--- src/rtl/led_status_ctrl.sv ---
// Board status-LED controller: 1 ms tick, heartbeat, N stretched activity channels and an
// error-code blink sequencer that overrides them. Optional LED_PWM_EN dims the heartbeat.
module led_status_ctrl #(
  parameter int CLK_HZ     = 50000000,
  parameter int HB_HALF_MS = 1000,
  parameter int N_CH       = 2,
  parameter int STRETCH_MS = 50,
  parameter int ERR_ON_MS  = 200,
  parameter int ERR_OFF_MS = 200,
  parameter int ERR_GAP_MS = 1000,
  parameter int PWM_DUTY   = 64
) (
  input  logic            clk,
  input  logic            rst_n,
  input  logic [N_CH-1:0] act,
  input  logic [3:0]      err_code,
  output logic            led,
  output logic [N_CH-1:0] led_act,
  output logic            hb,
  output logic            err_busy
);

  localparam int TICK_DIV = CLK_HZ / 1000;
  localparam int TICK_W   = (TICK_DIV > 1) ? $clog2(TICK_DIV) : 1;
  localparam int HB_W     = (HB_HALF_MS > 1) ? $clog2(HB_HALF_MS) : 1;
  localparam int ST_W     = (STRETCH_MS > 0) ? $clog2(STRETCH_MS + 1) : 1;
  localparam int ERR_MAX  = (ERR_ON_MS > ERR_OFF_MS)
                            ? ((ERR_ON_MS > ERR_GAP_MS) ? ERR_ON_MS : ERR_GAP_MS)
                            : ((ERR_OFF_MS > ERR_GAP_MS) ? ERR_OFF_MS : ERR_GAP_MS);
  localparam int ERR_W    = (ERR_MAX > 1) ? $clog2(ERR_MAX) : 1;

  if (N_CH < 1 || N_CH > 8 || (CLK_HZ % 1000) != 0 || PWM_DUTY < 0 || PWM_DUTY > 256)
  begin : g_bad_param
    $error("led_status_ctrl: illegal parameter set");
  end

  typedef enum logic [1:0] {IDLE, ON, OFF, GAP} err_state_t;

  logic [TICK_W-1:0] tick_cnt;
  logic              tick;
  logic [HB_W-1:0]   hb_cnt;
  logic [ST_W-1:0]   st_cnt [N_CH];
  logic              hb_drive;

  err_state_t        state, state_nxt;
  logic [ERR_W-1:0]  err_ms, err_ms_nxt;
  logic [3:0]        blink_left, blink_nxt;

  // ---------------- 1 ms tick prescaler
  assign tick = (tick_cnt == TICK_W'(TICK_DIV - 1));

  always_ff @(posedge clk or negedge rst_n) begin
    if (!rst_n)     tick_cnt <= '0;
    else if (tick)  tick_cnt <= '0;
    else            tick_cnt <= tick_cnt + 1'b1;
  end

  // ---------------- heartbeat
  always_ff @(posedge clk or negedge rst_n) begin
    if (!rst_n) begin
      hb_cnt <= '0;
      hb     <= 1'b0;
    end else if (tick) begin
      if (hb_cnt == HB_W'(HB_HALF_MS - 1)) begin
        hb_cnt <= '0;
        hb     <= ~hb;
      end else begin
        hb_cnt <= hb_cnt + 1'b1;
      end
    end
  end

  // ---------------- activity stretchers (load wins over a coincident tick)
  always_ff @(posedge clk or negedge rst_n) begin
    if (!rst_n) begin
      for (int unsigned i = 0; i < N_CH; i++) st_cnt[i] <= '0;
    end else begin
      for (int unsigned i = 0; i < N_CH; i++) begin
        if (act[i])                         st_cnt[i] <= ST_W'(STRETCH_MS);
        else if (tick && st_cnt[i] != '0)   st_cnt[i] <= st_cnt[i] - 1'b1;
      end
    end
  end

  always_comb begin
    led_act = '0;
    for (int unsigned i = 0; i < N_CH; i++) led_act[i] = (st_cnt[i] != '0);
  end

  // ---------------- error blink sequencer
  always_ff @(posedge clk or negedge rst_n) begin
    if (!rst_n) begin
      state      <= IDLE;
      err_ms     <= '0;
      blink_left <= '0;
    end else begin
      state      <= state_nxt;
      err_ms     <= err_ms_nxt;
      blink_left <= blink_nxt;
    end
  end

  always_comb begin
    state_nxt  = state;
    err_ms_nxt = err_ms;
    blink_nxt  = blink_left;
    if (state != IDLE && err_code == 4'd0) begin
      state_nxt = IDLE;
    end else begin
      unique case (state)
        IDLE: if (err_code != 4'd0) begin
          blink_nxt  = err_code;
          err_ms_nxt = '0;
          state_nxt  = ON;
        end
        ON: if (tick) begin
          if (err_ms == ERR_W'(ERR_ON_MS - 1)) begin
            err_ms_nxt = '0;
            blink_nxt  = blink_left - 4'd1;
            state_nxt  = (blink_left == 4'd1) ? GAP : OFF;
          end else begin
            err_ms_nxt = err_ms + 1'b1;
          end
        end
        OFF: if (tick) begin
          if (err_ms == ERR_W'(ERR_OFF_MS - 1)) begin
            err_ms_nxt = '0;
            state_nxt  = ON;
          end else begin
            err_ms_nxt = err_ms + 1'b1;
          end
        end
        GAP: if (tick) begin
          if (err_ms == ERR_W'(ERR_GAP_MS - 1)) begin
            err_ms_nxt = '0;
            state_nxt  = IDLE;
          end else begin
            err_ms_nxt = err_ms + 1'b1;
          end
        end
        default: state_nxt = IDLE;
      endcase
    end
  end

  assign err_busy = (state != IDLE);

  // ---------------- heartbeat drive and output composition
`ifdef LED_PWM_EN
  logic [7:0] pwm_cnt;

  always_ff @(posedge clk or negedge rst_n) begin
    if (!rst_n) pwm_cnt <= '0;
    else        pwm_cnt <= pwm_cnt + 8'd1;
  end

  assign hb_drive = hb & ({1'b0, pwm_cnt} < 9'(PWM_DUTY));
`else
  assign hb_drive = hb;
`endif

  always_ff @(posedge clk or negedge rst_n) begin
    if (!rst_n)        led <= 1'b0;
    else if (err_busy) led <= (state == ON);
    else               led <= hb_drive | (|led_act);
  end

endmodule

--- config.mk ---
export PLATFORM = ihp-sg13g2
export DESIGN_NAME = led_status_ctrl
export DESIGN_NICKNAME = d
export VERILOG_FILES = /design/src/rtl/led_status_ctrl.sv
export SDC_FILE = /design/constraint.sdc
export NUM_CORES = 1
export LEC_CHECK = 0
export BUFFER_PORTS_ARGS = -buffer_cell sg13g2_buf_2
export CORE_ASPECT_RATIO = 1.4
export CORE_MARGIN = 22
export CORE_UTILIZATION = 55
export DETAILED_ROUTE_END_ITERATION = 16
export MAX_ROUTING_LAYER = Metal4
export PLACE_DENSITY = 0.78
export SLEW_MARGIN = 20
export SYNTH_ARGS = -nofsm -noshare
export SYNTH_HDL_FRONTEND = slang
export SYNTH_SLANG_ARGS = --single-unit
export TNS_END_PERCENT = 30
--- constraint.sdc ---
create_clock -name clk -period 1.3 [get_ports clk]
set_clock_uncertainty 0.05 [all_clocks]
set_input_delay 0.13 -clock clk [delete_from_list [all_inputs] [get_ports clk]]
set_output_delay 0.13 -clock clk [all_outputs]
set_load 0.02 [all_outputs]
==> flow_metrics.env, run 1 <==
export IMPL_cts_buffers=9
export IMPL_comb_power_share=0.038
export IMPL_arrival_ns=1.32
export IMPL_p_sw_uw=432.0
export IMPL_synthCells=327
export IMPL_grt_pass1_vias=2444
export IMPL_nFillCells=503
export IMPL_cts_buffer_depth=2
export IMPL_antenna_found_initial=0
export IMPL_status="completed"
export IMPL_power_leakage_uw=0.2627
export IMPL_syn_to_final_growth_pct=11.87
export IMPL_fin_crit_sh=0.9632
export IMPL_synthesis_nets=335
export IMPL_ys_ff_latch=56
export IMPL_cp_start_kind="flip-flop"
export IMPL_grt_use_total=0.08227
export IMPL_worstPathMaxFanout=4
export IMPL_final_nets=403
export IMPL_synth_top_area_share=0.4972
export IMPL_fmax_mhz=798.6
export IMPL_cts_tree="built"
export IMPL_taps=0
export IMPL_maxSlewViolCount=0
export IMPL_synth_avg_cell_area_um2=16.87
export IMPL_syn_area_um2=5518
export IMPL_via_count=2587
export IMPL_row_count=31
export IMPL_seqPwrFrac=0.763
export IMPL_synthTopCellsByArea="dfrbpq_1 (50%), o21ai_1 (4.6%), xnor2_1 (4.2%)"
export IMPL_worst_slack_ns=0.04786
export IMPL_core_area_um2=9899
export IMPL_io_buffers=12
export IMPL_clock_tree_root_cell="buf_4"
export IMPL_synth_comb_area_leader="simple AND/OR/NAND/NOR gates"
export IMPL_post_drt_via_cell_ratio=6.583
export IMPL_setup_violations=0
export IMPL_htree_num_levels=3
export IMPL_clkLatencyLatePin_ns=0.23
export IMPL_drv_fanout=0
export IMPL_synth_compound_area_frac=0.09927
export IMPL_endpoint_kind="flip-flop"
export IMPL_wire_per_inst_um=22.67
export IMPL_hold_path_class="primary input to async pin"
export IMPL_ios=13
export IMPL_yosys_area_share_simple=0.2828
export IMPL_worstMarginPinSlew_ns=0.3143
export IMPL_hpwl_um=6781
export IMPL_rsz0062_at_grt="yes"
export IMPL_drt_total_wl_um=8909
export IMPL_maxCapViolations=0
export IMPL_synthMuxAreaShare=0.01315
export IMPL_clkTransAtPathRegs_ns=0.05
export IMPL_layout_drive_gt1_share=0.1501
export IMPL_antenna_cells=0
export IMPL_hold_violations=0
export IMPL_synthDistinctLibCells=32
export IMPL_period_minus_slack_ns=1.252
export IMPL_die_area_um2=20910
export IMPL_ir_worst_vdd_mv=7.300
export IMPL_powerDensity_nw_per_um2=487.3
export IMPL_drc=0
export IMPL_dpl_worst_slack_ns=0.01712
export IMPL_slew_headroom=0.8746
export IMPL_grt_first_pass_wirelength_um=14170
export IMPL_ant_nets=0
export IMPL_p_clk_frac=0.199
export IMPL_p_int_uw=2576
export IMPL_drtPass1Iterations=4
export IMPL_synth_top_cell_by_area="dfrbpq_1"
export IMPL_critical_path_class="flip-flop to flip-flop"
export IMPL_numClockSinks=56
export IMPL_start_util=0.5574
export IMPL_grt_overflow_total=0
export IMPL_ys_seq_area_frac=0.4972
export IMPL_ys_warn_count=1
export IMPL_fp_dieW_um=128.7
export IMPL_synth_xor_xnor_area_share=0.06314
export IMPL_final_util=0.6235
export IMPL_grt_max_degree=9
export IMPL_drt_iter0_markers=156
export IMPL_power_switching_share=0.1436
export IMPL_place_congestion=0.5737
export IMPL_dieHeight_um=162.5
export IMPL_crit_required_ns=1.37
## state kept, by name (all words and copies together) (netlist names)
| register | cells |
|---|---|
| tick_cnt | 16 |
| st_cnt | 12 |
| err_ms | 10 |
| hb_cnt | 10 |
| blink_left | 4 |
| state | 2 |
| hb | 1 |
| led | 1 |
## area by class of cell
| type | instances | area [µm²] | share of cell area |
|---|---|---|---|
| clock buffer | 9 | 130.6 | 0.02116 |
| inverter | 21 | 116.1 | 0.01881 |
| multi-input combinational | 237 | 2578 | 0.4177 |
| sequential | 56 | 2749 | 0.4453 |
| timing repair buffer | 70 | 598.8 | 0.09700 |
## power groups by stage
stage / clock network (µW) / registers [µW] / logic, µW
after floorplan: 0 / 2320 / 48.9
after global placement: 0 / 2320 / 106
after detailed placement: 0 / 2320 / 109
after CTS: 615 / 2290 / 113
after global routing: 670 / 2290 / 128
final: 600 / 2290 / 114
## placed cells by master (no fill, tap or decap), types with 3 or more instances in the layout
cell	synthesis	routed
nand4_1	14	14
nor2b_1	4	4
nor4_1	4	3
nor2_2	2	3
a21oi_1	8	7
nor3_1	21	18
dfrbpq_1	56	53
nor2_1	24	23
and4_1	6	5
nor4_2	6	7
buf_4	1	11
nand2_1	20	19
or4_1	9	9
buf_2	7	23
nand2b_1	7	7
mux2_1	4	4
nand3_1	20	20
xnor2_1	16	16
a22oi_1	7	7
buf_1	4	42
o21ai_1	28	28
and2_1	7	6
a21o_1	8	8
and3_1	5	4
inv_1	21	20
dfrbpq_2	0	3
a221oi_1	3	3
nor3_2	2	5
xor2_1	8	8
## logic make-up after synthesis
| kind of cell | count (synthesis) |
|---|---|
| compound gates | 54 |
| xor+xnor | 24 |
| buf+inv | 34 |
| flops | 56 |
| mux | 4 |
| simple gates | 155 |
## final timing paths
| kind | cells past startpoint | to | slack (ns) | startpoint |
|---|---|---|---|---|
| max in group asynchronous | 3 | tick_cnt[11] | 0.72 | rst_n |
| setup / recovery | 6 | state[0] | 0.05 | tick_cnt[0] |
| setup reg to reg | 6 | state[0] | 0.05 | tick_cnt[0] |
| hold / removal | 1 | st_cnt[10] | 0.07 | rst_n |
| min in group clk | 3 | blink_left[1] | 0.11 | err_code[1] |
| hold reg to reg | 1 | hb_cnt[1] | 0.23 | hb_cnt[1] |
## metal layers
metal	GRT usage	wire length, µm
Metal2	0.1730	5202
Metal3	0.07577	3221
Metal4	0	485
Metal5	-	0
## cell usage after synthesis, drive strengths merged
library cell and count:
or4 9, nand2 20, nand3 20, xnor2 16, mux2 4, nor2b 4
and4 6, a221oi 3, dfrbpq 56, a21oi 8, inv 21, nor3 23
or2 2, nand4 14, and3 5, nand3b 1, a22oi 7, xor2 8
and2 7, a21o 8, buf 13, o21ai 28, or3 1, nor4 10
nor2 26, nand2b 7
## what timing repair did
item,in CTS,in global routing
setup buffers,0,5
pin swaps,0,12
endpoints found under the hold margin,6,0
resized for setup,3,18
endpoints found under the setup margin,3,37
hold buffers,2,0
## per-stage QoR
step / cells / TNS [ns] / area [µm²] / power, µW / hold WS, ns
after floorplan: 327 / 0 / 5518 / 2369 / 0.1359
after global placement: 377 / 0 / 5895 / 2428 / 0.2182
after detailed placement: 377 / 0 / 5895 / 2432 / 0.2216
after CTS: 388 / 0 / 6069 / 3019 / 0.06213
after global routing: 393 / -0.07057 / 6173 / 3091 / 0.05752
final: 393 / 0 / 6173 / 3008 / 0.07115
## worst max-delay path, cell delays in order (launching register included)
cell	delay (ns)
dfrbpq_2	0.19
and4_1	0.20
nand3_1	0.15
buf_1	0.15
nor4_2	0.20
and3_1	0.17
nor3_1	0.03
No activity file was read; power rests on OpenSTA's default activity.
==> inputs of run 2 (changes only) <==
--- a/config.mk
+++ b/config.mk
@@ -12,6 +12,7 @@
 export DETAILED_ROUTE_END_ITERATION = 16
 export MAX_ROUTING_LAYER = Metal4
 export PLACE_DENSITY = 0.78
+export RECOVER_POWER = 25
 export SLEW_MARGIN = 20
 export SYNTH_ARGS = -nofsm -noshare
 export SYNTH_HDL_FRONTEND = slang
==> run 2 against run 1 <==
Flip-flop and latch count did not move; design area fell by 0.12%; worst setup slack improved by 0.0050 ns; worst hold slack improved by 0.038 ns; power barely moved; clock power barely moved; clock-buffer cell count did not move; first-iteration DRC count rose by 20%; critical path depth did not move; non-clock buffer count did not move; via count fell by 0.12%; global-route usage did not move.
==> flow_metrics.env, run 2 (synthesis gave the netlist of run 1 again) <==
export IMPL_cts_buffers=9
export IMPL_clkTransAtPathRegs_ns=0.05
export IMPL_antenna_found_initial=0
export IMPL_dr_max_layer_used="Metal4"
export IMPL_grt_pass1_vias=2444
export IMPL_regMostFlops="tick_cnt"
export IMPL_worstSetupEndpoint="state[0]"
export IMPL_grt_max_degree=9
export IMPL_grt_first_pass_wirelength_um=14170
export IMPL_timing_rr_start="tick_cnt[0]"
export IMPL_layout_drive_gt1_share=0.1399
export IMPL_timing_reg2reg_setup_slack_ns=0.05
export IMPL_syn_to_final_growth_pct=11.74
export IMPL_worstPathMaxFanout=4
export IMPL_slew_headroom=0.8746
export IMPL_row_count=31
export IMPL_wire_per_inst_um=22.65
export IMPL_wl_metal4_um=526
export IMPL_critical_path_class="flip-flop to flip-flop"
export IMPL_cp_start_kind="flip-flop"
export IMPL_drv_fanout=0
export IMPL_dpl_worst_slack_ns=0.01712
export IMPL_core_area_um2=9899
export IMPL_grt_use_total=0.08227
export IMPL_numClockSinks=56
export IMPL_critical_path_top_delay_family="simple AND/OR/NAND/NOR gates"
export IMPL_power_leakage_uw=0.2628
export IMPL_worst_slack_ns=0.05288
export IMPL_htree_num_levels=3
export IMPL_critPathSlowestCell="and4_1"
export IMPL_die_area_um2=20910
export IMPL_antenna_cells=0
export IMPL_io_buffers=12
export IMPL_reg_largest_list="tick_cnt x16, st_cnt x12"
export IMPL_endpoint_kind="flip-flop"
export IMPL_critical_path_startpoint="tick_cnt[0]"
export IMPL_ir_worst_vdd_mv=7.308
export IMPL_post_drt_via_cell_ratio=6.575
export IMPL_wl_metal2_um=5151
export IMPL_grt_overflow_total=0
export IMPL_clkLatencyLatePin_ns=0.23
export IMPL_ios=13
export IMPL_setup_violations=0
export IMPL_worstMarginPinSlew_ns=0.3143
export IMPL_maxSlewViolCount=0
export IMPL_taps=0
export IMPL_worst_path_stages=6
export IMPL_ant_nets=0
export IMPL_clock_tree_root_cell="buf_4"
export IMPL_place_congestion=0.5737
export IMPL_hold_violations=0
export IMPL_worstHoldStart="err_code[1]"
export IMPL_cts_buffer_depth=2
export IMPL_period_minus_slack_ns=1.247
export IMPL_drt_total_wl_um=8901
export IMPL_fmax_mhz=801.8
export IMPL_final_nets=403
export IMPL_layout_commonest_cell="dfrbpq_1"
export IMPL_drt_iter0_markers=187
export IMPL_powerDensity_nw_per_um2=487.7
export IMPL_hold_path_class="primary input to flip-flop"
export IMPL_path_buf_inv=1
export IMPL_finalPower_uw=3007
export IMPL_reg2regPathDepth=6
export IMPL_cp_cell_sequence="and4_1, nand3_1, buf_1, nor4_2, and3_1, nor3_1"
export IMPL_dieHeight_um=162.5
export IMPL_drc=0
export IMPL_dr_wl_metal3_um=3223
export IMPL_crit_required_ns=1.37
export IMPL_status="completed"
export IMPL_fp_dieW_um=128.7
export IMPL_arrival_ns=1.31
export IMPL_hpwl_um=6781
export IMPL_maxCapViolations=0
export IMPL_start_util=0.5574
export IMPL_fin_crit_sh=0.9593
export IMPL_cts_tree="built"
export IMPL_via_count=2584
export IMPL_slowest_delay_ns=0.20
export IMPL_drtPass1Iterations=4
export IMPL_largest_reg_flops=16
export IMPL_layout_common_cells="dfrbpq_1 (53), buf_1 (46), o21ai_1 (28)"
export IMPL_r2r_end="state[0]"
export IMPL_rsz0062_at_grt="yes"
-- run 2: cell types whose count changed in the layout (fill, tap and decap cells not counted) --
cell,previous run,this run
buf_1,42,46
buf_2,23,19
-- run 2: power breakdown --
group          internal [µW]  total [µW]  switching, µW
clock                    256         600            345
sequential              2280        2290           15.1
combinational           39.4         112           72.5
-- run 2: how the worst min path moves through the flow --
stage                     slack, ns  cells past startpoint       endpoint
after CTS                      0.06                      1     st_cnt[10]
after global routing           0.11                      3  blink_left[1]
after floorplan                0.14                      1      st_cnt[0]
final                          0.11                      3  blink_left[1]
after global placement         0.22                      1      hb_cnt[1]
after detailed placement       0.22                      1      hb_cnt[1]
-- run 2: final cells by class --
class / count / area [µm²]
Fill cell: 502 / 3734
Inverter: 21 / 116.1
Sequential cell: 56 / 2749
Timing Repair Buffer: 70 / 591.5
Clock buffer: 9 / 130.6
Multi-Input combinational cell: 237 / 2578
-- run 2: metal layers --
layer   vias up  GRT usage
Metal1     1347          -
Metal2     1161     0.1730
Metal3       76    0.07577
Metal4        0          0
Metal5        -          -
-- run 2: repair_timing --
action                     4_1_cts  5_1_grt
setup buffers                    0        5
pin swaps                        0       12
gates cloned                     0        0
hold endpoints to repair         6        0
resized for setup                3       18
hold buffers                     2        0
setup endpoints to repair        3       37
-- run 2: worst register-to-register path: stages (launching register included) --
cell and delay (ns):
dfrbpq_2 0.19, and4_1 0.20, nand3_1 0.15, buf_1 0.15, nor4_2 0.20, and3_1 0.17, nor3_1 0.03
-- run 2: through the flow --
| step | hold WS, ns | cell area [µm²] | setup TNS, ns | instances | utilization |
|---|---|---|---|---|---|
| 2_1_floorplan | 0.1359 | 5518 | 0 | 327 | - |
| 3_3_place_gp | 0.2182 | 5895 | 0 | 377 | 0.5955 |
| 3_5_place_dp | 0.2216 | 5895 | 0 | 377 | 0.5955 |
| 4_1_cts | 0.06213 | 6069 | 0 | 388 | 0.6131 |
| 5_1_grt | 0.1053 | 6165 | -0.07057 | 393 | 0.6228 |
| 6_report | 0.1089 | 6165 | 0 | 393 | 0.6228 |
